<file path="src/rtl/uart_sample_pkg.sv">
// Shared types and helpers for the UART byte-to-sample frame assembler.
package uart_sample_pkg;

    localparam int DROP_W = 16;

    typedef enum logic [1:0] {
        IDLE,
        COLLECT,
        COMMIT
    } state_t;

    function automatic int nbytes(input int bps);
        return (bps + 7) / 8;
    endfunction

endpackage

</file>
<file path="src/rtl/sample_out_reg.sv">
// Valid/ready output register with load, accept and drop-count decision.
module sample_out_reg
    import uart_sample_pkg::*;
#(
    parameter int W = 48
) (
    input  logic              clk,
    input  logic              rst_n,
    input  logic              clear,
    input  logic              load,
    input  logic [W-1:0]      data,
    input  logic              ready,
    output logic [W-1:0]      frame,
    output logic              valid,
    output logic [DROP_W-1:0] drop_count
);

    logic accept;
    logic room;

    assign accept = valid && ready;
    assign room   = !valid || ready;

    always_ff @(posedge clk or negedge rst_n) begin
        if (!rst_n) begin
            frame      <= '0;
            valid      <= 1'b0;
            drop_count <= '0;
        end else if (clear) begin
            frame <= '0;
            valid <= 1'b0;
        end else if (load) begin
            if (room) begin
                frame <= data;
                valid <= 1'b1;
            end else if (drop_count != '1) begin
                drop_count <= drop_count + DROP_W'(1);
            end
        end else if (accept) begin
            valid <= 1'b0;
        end
    end

endmodule

</file>
<file path="src/rtl/uart_sample_assembler.sv">
// Packs UART bytes LSB-first into BPS-bit samples and CHANNELS-sample frames,
// with inter-byte timeout resync and back-pressured output register.
module uart_sample_assembler
    import uart_sample_pkg::*;
#(
    parameter int BPS          = 24,
    parameter int CHANNELS     = 2,
    parameter int TIMEOUT_CLKS = 12800
) (
    input  logic                    in_clk,
    input  logic                    in_reset_n,
    input  logic                    in_clear,
    input  logic                    in_uart_ready,
    input  logic [7:0]              in_uart_frame,
    output logic [CHANNELS*BPS-1:0] out_frame,
    output logic                    out_valid,
    input  logic                    in_ready,
    output logic                    out_resync,
    output logic [DROP_W-1:0]       out_drop_count
);

    localparam int NB  = nbytes(BPS);
    localparam int AW  = NB * 8;
    localparam int FW  = CHANNELS * BPS;
    localparam int BIW = $clog2(NB + 1);
    localparam int CIW = $clog2(CHANNELS + 1);
    localparam int IW  = (TIMEOUT_CLKS > 2) ? $clog2(TIMEOUT_CLKS) : 1;

    localparam logic [BIW-1:0] LAST_B = BIW'(NB - 1);
    localparam logic [CIW-1:0] LAST_C = CIW'(CHANNELS - 1);
    localparam logic [IW-1:0]  LAST_I = IW'(TIMEOUT_CLKS - 1);

    state_t         state;
    logic [BIW-1:0] byte_idx;
    logic [CIW-1:0] ch_idx;
    logic [IW-1:0]  idle_cnt;
    logic [AW-1:0]  acc;
    logic [AW-1:0]  acc_ins;
    logic [FW-1:0]  staging;
    logic           byte_ok;

    // A byte coinciding with a clear is deliberately dropped.
    assign byte_ok = in_uart_ready && !in_clear;

    always_comb begin
        acc_ins = acc;
        acc_ins[byte_idx*8 +: 8] = in_uart_frame;
    end

    always_ff @(posedge in_clk or negedge in_reset_n) begin
        if (!in_reset_n) begin
            state      <= IDLE;
            byte_idx   <= '0;
            ch_idx     <= '0;
            idle_cnt   <= '0;
            acc        <= '0;
            staging    <= '0;
            out_resync <= 1'b0;
        end else if (in_clear) begin
            state      <= IDLE;
            byte_idx   <= '0;
            ch_idx     <= '0;
            idle_cnt   <= '0;
            acc        <= '0;
            staging    <= '0;
            out_resync <= 1'b1;
        end else begin
            out_resync <= 1'b0;
            if (byte_ok) begin
                idle_cnt <= '0;
                if (byte_idx == LAST_B) begin
                    byte_idx <= '0;
                    acc      <= '0;
                    staging[ch_idx*BPS +: BPS] <= acc_ins[BPS-1:0];
                    if (ch_idx == LAST_C) begin
                        ch_idx <= '0;
                        state  <= COMMIT;
                    end else begin
                        ch_idx <= ch_idx + CIW'(1);
                        state  <= COLLECT;
                    end
                end else begin
                    byte_idx <= byte_idx + BIW'(1);
                    acc      <= acc_ins;
                    state    <= COLLECT;
                end
            end else begin
                if (idle_cnt != LAST_I) begin
                    idle_cnt <= idle_cnt + IW'(1);
                end
                if (state == COLLECT && idle_cnt == LAST_I) begin
                    state      <= IDLE;
                    byte_idx   <= '0;
                    ch_idx     <= '0;
                    acc        <= '0;
                    out_resync <= 1'b1;
                end else if (state == COMMIT) begin
                    state <= IDLE;
                end
            end
        end
    end

    sample_out_reg #(
        .W(FW)
    ) u_out (
        .clk        (in_clk),
        .rst_n      (in_reset_n),
        .clear      (in_clear),
        .load       (state == COMMIT),
        .data       (staging),
        .ready      (in_ready),
        .frame      (out_frame),
        .valid      (out_valid),
        .drop_count (out_drop_count)
    );

endmodule

</file>
<file path="config.mk">
export PLATFORM = ihp-sg13g2
export DESIGN_NAME = uart_sample_assembler
export DESIGN_NICKNAME = d
export VERILOG_FILES = /design/src/rtl/uart_sample_pkg.sv /design/src/rtl/sample_out_reg.sv /design/src/rtl/uart_sample_assembler.sv
export SDC_FILE = /design/constraint.sdc
export NUM_CORES = 1
export LEC_CHECK = 0
export BUFFER_PORTS_ARGS = -buffer_cell sg13g2_buf_2
export CORE_MARGIN = 20
export CORE_UTILIZATION = 40
export CTS_BUF_LIST = sg13g2_buf_8
export DETAILED_ROUTE_END_ITERATION = 8
export PLACE_DENSITY = 0.58
export SYNTH_ARGS = -nofsm -noshare
export SYNTH_HDL_FRONTEND = slang
export SYNTH_HIERARCHICAL = 1
export SYNTH_SLANG_ARGS = --single-unit
export TNS_END_PERCENT = 100
</file>
<file path="constraint.sdc">
create_clock -name in_clk -period 1.3 [get_ports in_clk]
set_input_delay 0.26 -clock in_clk [delete_from_list [all_inputs] [get_ports in_clk]]
set_output_delay 0.26 -clock in_clk [all_outputs]
set_load 0.01 [all_outputs]
</file>
# After elaboration in Yosys (flattened, before gate mapping)
# Cells that the tools add are included.
# totals
ff_bits,158
in_bits,13
out_inout_bits,66
# op_classes
addsub,6
n_mul,1
n_eq_ne,9
n_shift,4
n_mux,36
n_bitwise,2
reduce_logical,19
# ops
operator,count
48-bit two-way mux,6
24-bit two-way mux,4
48-bit bitwise mux,1
24-bit by 34-bit variable shift with 48-bit output (first input constant),1
24-bit by 34-bit indexed part select with 48-bit output,1
14-bit two-way mux,3
5-bit negator with 34-bit output,1
7-bit negator with 34-bit output,1
8-bit by 34-bit variable shift with 24-bit output (first input constant),1
8-bit by 34-bit indexed part select with 24-bit output,1
2-bit two-way mux,14
24-bit bitwise mux,1
16-bit by 1-bit adder with 16-bit output (second input constant),1
16-bit inequality test (second input constant),1
14-bit by 1-bit adder with 14-bit output (second input constant),1
14-bit equality test (second input constant),1
14-bit inequality test (second input constant),1
3-bit nonzero test,3
2-bit AND reduction,4
2-bit nonzero test,4
1-bit two-way mux,7
2-bit by 1-bit adder with 2-bit output (second input constant),2
2-bit by 1-bit equality test with 1-bit output (second input constant),2
2-bit equality test (second input constant),2
9 further kinds,13

# Longest topological paths before layout
# Gate-level depths: netlist of run 1.
# logic_depth
ltp_word,8
ltp_mapped,8
ltp_nobuf,5

# Hierarchy
# The synthesis of run 1 kept the hierarchy.
# by_module_without_submodules
mod,instances,cells_per_inst,area_each_um2,seq_area_each_um2
uart_sample_assembler,1,455,8100.6,4507.0
sample_out_reg,1,284,5002.3,3184.3

# Worst setup path after synthesis of run 1
# OpenSTA, ideal clock, no wires.
# synth_timing
kind,register -> register
from,register state[1]
to,register u_out.drop_count[14]
arrival_time_ps,1069
required_time_ps,1178
setup_slack_ps,109
path_stages_with_launch,7
synth_period_minus_slack_ps,1191
path_cell_list,dfrbpq_1 > nor2b_1 > nor2b_2 > and4_1 > buf_8 > and4_1 > mux2_1
# synth_between
elab_chain_cells,2
# synth_lines
element,line_no,text
"start, declared",uart_sample_assembler.sv:33,state_t state;
"start signal, assigned",uart_sample_assembler.sv:52,state <= IDLE;
"start signal, assigned",uart_sample_assembler.sv:60,state <= IDLE;
"start signal, assigned",uart_sample_assembler.sv:77,state <= COMMIT;
2-bit equality test,uart_sample_assembler.sv:110,".load (state == COMMIT),"
4-bit AND reduction (no source line),--,
"end signal, assigned",sample_out_reg.sv:37,drop_count <= drop_count + DROP_W'(1);
"end, declared",sample_out_reg.sv:15,output logic [DROP_W-1:0] drop_count
# No other way between the ends.
# A chain may end at the register's enable or synchronous reset.

# Final worst setup path of run 1
# layout_timing
from,register state[1]
to,register u_out.drop_count[13]
# The elaborated chain is that of the path after synthesis.

==> run metrics, run 1 <==
Max-slew headroom 89.7%; first drt pass iteration count 4; hold buffer count at CTS 0; Final Skew about 0.0066 ns; Post-Layout Inst Area 0.0155 mm2; setup_tns 0 ns; root buf cell buf_8; vias in the first global route 5860; Clock Latency Late Sink around 0.3 ns; initial drt markers 234; startpoint types flip-flop; CTS H-tree lvls 5; cts bufs inserted 49; final hold violation count 0; Post-Syn Instances 739; post-DP HPWL between 15000 and 20000 um; # Taps 0; Net Count, Synth 752; first-pass GRT wire length 38300 um; Final Cycle Share 90.9%; fin. max-slew vios 0; ANT cells 0; Placer Congestion approximately 0.47; via count 5496; DRT Metal2 WL 13300 um; drt total wl 24100 um; flops & latches, synth 157; port bufs 78; antenna-violating nets left 0; top-area cell type share of the netlist area 58.7%; Worst Tran Pin Value about 0.26 ns; max-fanout violation count 1; Core Rows 47; critical path arrival 1.36 ns; routed wl Metal3 10500 um; area leader, netlist dfrbpq_1; Peak VDD IR 0.00698 V; failing checks fanout limit; most common cell in the netlist dfrbpq_1; Core ar. 0.0321 mm2; Crit Path Max Fanout 6; Critical Setup Path Class flip-flop to flip-flop; Hold Crit Class input pin to flip-flop; Setup WS post-layout 0.118 ns; CTS tree done; Metal4 wire len 374 um; total grt overflow 0; sequential fraction of the synthesis area just under 60%; synth top area cells dfrbpq_1 (59%), o21ai_1 (6.9%), mux2_1 (6.2%); CTS Sinks 157; outcome finished, violations left; critical path data required time 1.48 ns; Post-CTS Resized 0; PwrDens 729 mW/mm2; Initial Util 40.9%; DRC Markers 0; largest net degree at the start of global routing 17; WHS 0.140 ns; antenna violations before repair 0; die span in y 221 um; fmax 846 MHz; clock slew at reported path FFs about 0.03 ns; Vias/cell 5.98; Yosys cell types 31; GRT Total Usage 6.74%; Synth Area per Inst approximately 18 um2; Area after DPL 0.0143 mm2; DR WL/cell roughly 26 um; synthesized area 0.0131 mm2; Top FF cell, synth dfrbpq_1; non-filler instance count after layout 919; CTS Buffer Depth 3; final setup violation count 0; Leak 1120 nW; Post-Place Worst Slack -0.0659 ns; CP endpoint kind flip-flop; cell count after placement 867; number of synthesis warnings 4; share of cells above drive strength 1 18.4%; Max-Cap Viols 0; full die area 0.0488 mm2; setup bufs post-CTS 0; I/O pins 79; Layout Nets 931; Area Overhead vs Synth 18.1%; die width 221 um; Post-synth top cells dfrbpq_1 (157), nand2_1 (99), o21ai_1 (99); crit path time final 1.18 ns; RSZ-0062 raised after global routing no
==> layout make-up <==
type                    count  area, um2
repair buffers            170       1610
inverters                  92        501
fillers                  1872      16600
clock buffers              49       1160
multi-input cells         448       4500
flip-flops and latches    157       7690
clock inverters             3       16.3
==> layout by cell type (no fill, tap or decap), drive strengths merged, types with 9 or more instances in the layout <==
master and instances:
inv 95, a22oi 18, dfrbpq 157, o21ai 99
nand2 99, buf 219, and2 18, a21o 13
nor2 31, a21oi 34, mux2 45, nand2b 29
nor3 9
==> per-layer routing <==
| layer | vias up | part of all wire (%) | global-route usage (%) |
|---|---|---|---|
| Metal5 | - | 0 | 0 |
| Metal2 | 2512 | 55 | 17.1 |
| Metal4 | 0 | 1.6 | 0 |
| Metal1 | 2930 | - | - |
| Metal3 | 54 | 43 | 10.6 |
==> sequential cells by signal (all words and copies together) (netlist names) <==
| register | count |
|---|---|
| acc | 23 |
| byte_idx | 2 |
| ch_idx | 2 |
| idle_cnt | 14 |
| out_resync | 1 |
| staging | 48 |
| state | 2 |
| u_out/drop_count | 16 |
| u_out/frame | 48 |
| u_out/valid | 1 |
==> worst max-delay path, stage by stage, from the launching register on <==
cell	delay, ns
dfrbpq_1	0.18
nor2b_1	0.12
nor2b_2	0.16
and4_1	0.20
buf_1	0.14
nand3_1	0.11
mux2_1	0.15
==> metrics by stage <==
step                util, %  power [W]
floorplan                 -    0.00694
global placement       44.6    0.00715
detailed placement     44.6    0.00715
CTS                    48.2     0.0113
global route           48.3     0.0116
finish                 48.3     0.0113
==> final timing paths <==
path / start / end / slack [ns] / cells past startpoint
max: state[1] / u_out/drop_count[13] / 0.12 / 6
min: in_clear / u_out/valid / 0.14 / 2
max reg2reg: state[1] / u_out/drop_count[13] / 0.12 / 6
min reg2reg: acc[22] / acc[22] / 0.26 / 2
max in group asynchronous: in_reset_n / u_out/frame[17] / 0.61 / 3
min in group asynchronous: in_reset_n / idle_cnt[3] / 0.31 / 2
==> power breakdown <==
part	switching (W)	internal (W)	total [W]
logic	0.000262	0.000193	0.000454
registers	0.0000298	0.00662	0.00665
clock network	0.00143	0.00276	0.00419
total	0.00172	0.00957	0.0113
==> kinds of logic after synthesis <==
family	synth area share [%]
AND/OR/NAND/NOR	15.4
XOR/XNOR	0.665
AO/OA/AOI/OAI	12.0
flip-flops	58.7
buffers and inverters	7.02
multiplexers	6.23
Power figures use the tool's default switching activity.
==> inputs of run 2 (changes only) <==
--- a/config.mk
+++ b/config.mk
@@ -6,6 +6,7 @@
 export NUM_CORES = 1
 export LEC_CHECK = 0
 export BUFFER_PORTS_ARGS = -buffer_cell sg13g2_buf_2
+export CORE_ASPECT_RATIO = 0.8
 export CORE_MARGIN = 20
 export CORE_UTILIZATION = 40
 export CTS_BUF_LIST = sg13g2_buf_8
==> run metrics, run 2 (synthesized netlist as in run 1, its figures left out) <==
Crit path top cell by count and4_1; CP Cell Sequence and4_1 > and4_1 > nand3_1 > a21oi_1; internal power 0.00958 W; outcome finished, violations left; Peak VDD IR 0.0130 V; antenna-violating nets left 0; CTS Sinks 157; final setup violation count 0; Critical Setup Path Class flip-flop to flip-flop; PwrDens 726 mW/mm2; DR WL/cell 27.3 um; antenna violations before repair 0; first-pass GRT wire length between 30000 and 40000 um; power share of the sequential group 58.6%; Crit Path Max Fanout 6; Final Cycle Share 90.8%; RSZ-0062 raised after global routing no; CP endpoint kind flip-flop; max-fanout violation count 1; crit path time final 1.18 ns; Slowest Stage Delay on Critical Path around 0.24 ns; post-DP HPWL 20100 um; Max-Cap Viols 0; port bufs 78; fmax 847 MHz; Core ar. 0.0321 mm2; Area Overhead vs Synth 19.2%; full die area 0.0489 mm2; die width 242 um; Leak 1120 nW; clock group share of total power 37.1%; Worst Tran Pin Value 0.247 ns; GRT Total Usage 6.96%; clock slew at reported path FFs 0.02 ns; Comb pwr share ~4.2%; register area slightly below 0.008 mm2; first drt pass iteration count 4; root buf cell buf_8; total grt overflow 0; failing checks fanout limit; Top Registers staging x48, u_out/frame x48, acc x23; Hold Crit Class input pin to flip-flop; Layout Nets 943; Placer Congestion 0.472; Core Rows 42; Initial Util a little over 40%; via count 5544; switching part of the total 15.5%; largest net degree at the start of global routing 17; initial drt markers 175; most frequent cells in the layout dfrbpq_1 (157), nand2_1 (99), o21ai_1 (99), inv_1 (95), buf_2 (91); final hold violation count 0; critical path arrival 1.34 ns; CTS H-tree lvls 5; setup_tns 0 ns; share of cells above drive strength 1 18.5%; drt total wl around 25000 um; slowest CP cell dfrbpq_1; I/O pins between 70 and 80; Clock Latency Late Sink 0.30 ns; Vias/cell 5.95; Max-slew headroom approximately nine tenths; CTS Buffer Depth 3; critical path data required time roughly 1.5 ns; most common cell after layout, fill and taps aside dfrbpq_1; Fillers 1850; Final Skew 0.00707 ns; multi-input logic area 0.00450 mm2; startpoint types flip-flop; fin. max-slew vios 0; CTS tree done; cts bufs inserted between 40 and 50; vias in the first global route about 5900; Sw Pwr 0.00176 W; final design utilization 48.7%; DRC Markers 0; ANT cells 0; die span in y 202 um; # Taps 0
[run 2: per-stage QoR]
step	hold WS [ns]	area, um2	instances	power (W)	worst slack (ns)
after floorplan	0.245	13100	739	0.00694	0.109
after CTS	0.185	15600	930	0.0114	0.0409
final	0.202	15600	931	0.0113	0.119
after global routing	0.188	15600	931	0.0116	0.0223
after global placement	0.255	14400	878	0.00717	0.102
after detailed placement	0.262	14400	878	0.00718	0.0508
[run 2: final cells by class]
cell class                      count  area share (%)
Timing Repair Buffer              182            11.3
Clock inverter                      3           0.105
Clock buffer                       49            7.40
Inverter                           92            3.21
Sequential cell                   157            49.2
Multi-Input combinational cell    448            28.8
[run 2: path summary, 6_finish.rpt]
path | endpoint | slack (ns) | depth (start not counted) | startpoint
max in group asynchronous | u_out/frame[0] | 0.62 | 3 | in_reset_n
setup / recovery | u_out/drop_count[2] | 0.12 | 4 | u_out/drop_count[6]
hold / removal | u_out/drop_count[0] | 0.20 | 4 | in_ready
setup reg to reg | u_out/drop_count[2] | 0.12 | 4 | u_out/drop_count[6]
min in group asynchronous | state[1] | 0.24 | 1 | in_reset_n
hold reg to reg | acc[23] | 0.27 | 2 | acc[23]
[run 2: power groups by stage]
| stage | Sequential [W] | Clock (W) | Combinational, W |
|---|---|---|---|
| 6_report | 0.00665 | 0.00421 | 0.000482 |
| 5_1_grt | 0.00665 | 0.00448 | 0.000523 |
| 4_1_cts | 0.00665 | 0.00426 | 0.000484 |
| 3_5_place_dp | 0.00670 | 0 | 0.000483 |
| 3_3_place_gp | 0.00670 | 0 | 0.000470 |
| 2_1_floorplan | 0.00669 | 0 | 0.000248 |
[run 2: layer usage]
metal   global-route usage (%)  wire length, um
Metal2                    16.7            13700
Metal5                       0                0
Metal4                       0              284
Metal3                    11.6            11500
[run 2: what timing repair did]
item / CTS / global route
setup buffers: 0 / 1
resized for setup: 0 / 3
hold buffers: 0 / 0
endpoints found under the setup margin: 0 / 4
[run 2: critical path, delay by kind of cell (launching register included)]
kind,cells,cell delay [ns]
compound gates,1,0.13
flops,1,0.24
simple gates,3,0.66
==> inputs of run 3 (changes only) <==
--- a/config.mk
+++ b/config.mk
@@ -8,10 +8,10 @@
 export BUFFER_PORTS_ARGS = -buffer_cell sg13g2_buf_2
 export CORE_ASPECT_RATIO = 0.8
 export CORE_MARGIN = 20
-export CORE_UTILIZATION = 40
+export CORE_UTILIZATION = 29
 export CTS_BUF_LIST = sg13g2_buf_8
 export DETAILED_ROUTE_END_ITERATION = 8
-export PLACE_DENSITY = 0.58
+export PLACE_DENSITY = 0.45
 export SYNTH_ARGS = -nofsm -noshare
 export SYNTH_HDL_FRONTEND = slang
 export SYNTH_HIERARCHICAL = 1
==> run metrics, run 3 (synthesized netlist as in run 1, its figures left out) <==
Sw Pwr 0.00178 W; initial drt markers 180; GRT Total Usage 5.53%; cts bufs inserted 49; die width between 200 and 300 um; Max-Cap Viols 0; final hold violation count 0; Leak 1840 nW; # Taps 0; internal power approximately 0.0096 W; WHS between 0.1 and 0.15 ns; total grt overflow 0; CTS Buffer Depth 3; crit path time final 1.17 ns; DR WL/cell 28.1 um; Crit path max-delay family simple AND/OR/NAND/NOR gates; Critical Setup Path Class flip-flop to flip-flop; fmax around 850 MHz; share of cells above drive strength 1 19.5%; antenna violations before repair 0; largest net degree at the start of global routing 17; setup_tns 0 ns; DRT Metal2 WL roughly 13000 um; critical path arrival approximately 1.4 ns; Slowest Stage Delay on Critical Path 0.22 ns; CP Cell Sequence nor2b_1 > nor2b_2 > and4_2 > and4_1 > mux2_1; final design utilization a little over a third; CTS Sinks 157; Core ar. 0.0439 mm2; most frequent cells in the layout dfrbpq_1 (157), buf_2 (102), nand2_1 (99), o21ai_1 (99), inv_1 (95); full die area 0.0639 mm2; first drt pass iteration count 4; Layout Nets 946; post-DP HPWL 20200 um; final setup violation count 0; switching part of the total 15.6%; Max-slew headroom 89.8%; port bufs just under 80; clock slew at reported path FFs 0.03 ns; slowest CP cell and4_2; die span in y 230 um; Metal4 wire len 204 um; Peak VDD IR 0.00906 V; drt total wl roughly 26000 um; fin. max-slew vios 0; power share of the sequential group about three fifths; ANT cells 0; via count 5423; CP bufs+invs 0; PwrDens ~720 mW/mm2; Top Registers staging x48, u_out/frame x48, acc x23; max-fanout violation count 1; Vias/cell just under 6; Post-Place Worst Slack 0.0786 ns; root buf cell buf_8; Clock Latency Late Sink 0.31 ns; Comb pwr share 4.2%; outcome finished, violations left; critical path data required time between 1 and 1.5 ns; Crit Path Max Fanout 4; CP endpoint kind flip-flop; RSZ-0062 raised after global routing no; routed wl Metal3 between 10000 and 15000 um; failing checks fanout limit; Area Overhead vs Synth 19.7%; most common cell after layout, fill and taps aside dfrbpq_1; Fillers 2837; Final Cycle Share 90.1%; DRC Markers 0; CTS H-tree lvls 5; Final Skew 0.00517 ns; Placer Congestion 0.502; vias in the first global route 6034; clock group share of total power 37.3%; first-pass GRT wire length 40300 um; CTS tree done; I/O pins ~80; antenna-violating nets left 0; startpoint types flip-flop; hold buffer count at CTS 0; Initial Util 29.8%; Setup WS post-layout 0.129 ns; Core Rows just under 50; Worst Tran Pin Value between 0.2 and 0.3 ns; Hold Crit Class input pin to flip-flop
[run 3: cell count changes in the layout (fill, tap and decap cells not counted)]
cell,delta
buf_8,+2
buf_1,-8
buf_2,+11
buf_4,-2
nor2b_2,-1
nor2b_1,+1
[run 3: power by group through the flow]
stage	clock, W	sequential, W	combinational, W
floorplan	0	0.00669	0.000248
global placement	0	0.00670	0.000494
detailed placement	0	0.00670	0.000490
CTS	0.00432	0.00664	0.000492
global route	0.00454	0.00665	0.000532
finish	0.00424	0.00665	0.000479
[run 3: layout make-up]
| cell class | count | area (um2) | area share [%] |
|---|---|---|---|
| clock buffers | 49 | 1160 | 7.37 |
| clock inverters | 3 | 16.3 | 0.104 |
| inverters | 92 | 501 | 3.19 |
| multi-input cells | 448 | 4490 | 28.7 |
| flip-flops and latches | 157 | 7690 | 49.1 |
| repair buffers | 185 | 1820 | 11.6 |
[run 3: path summary, 6_finish.rpt]
kind	startpoint	endpoint	slack, ns	cells after the start
min in group asynchronous	in_reset_n	u_out/frame[36]	0.22	1
max in group asynchronous	in_reset_n	u_out/frame[12]	0.65	3
min reg2reg	acc[23]	acc[23]	0.27	2
max reg2reg	state[1]	u_out/drop_count[14]	0.13	5
max	state[1]	u_out/drop_count[14]	0.13	5
min	in_clear	u_out/valid	0.12	2
[run 3: repair_timing]
action	CTS	global route
resized for setup	0	3
setup buffers	0	2
setup endpoints to repair	0	5
[run 3: layer usage]
layer | up-vias | part of all wire [%] | global-route usage [%]
Metal5 | - | 0 | 0
Metal1 | 2957 | - | -
Metal3 | 33 | 50 | 10.3
Metal2 | 2433 | 49 | 12.0
Metal4 | 0 | 0.78 | 0
[run 3: through the flow]
step / instances / power, W / instance area (um2)
CTS: 932 / 0.0115 / 15700
detailed placement: 880 / 0.00719 / 14500
finish: 934 / 0.0114 / 15700
floorplan: 739 / 0.00694 / 13100
global route: 934 / 0.0117 / 15700
global placement: 880 / 0.00719 / 14500
[run 3: worst reg2reg max path, stage delays in order, from the launching register on]
cell,delay [ns]
dfrbpq_1,0.18
nor2b_1,0.13
nor2b_2,0.16
and4_2,0.22
and4_1,0.19
mux2_1,0.17
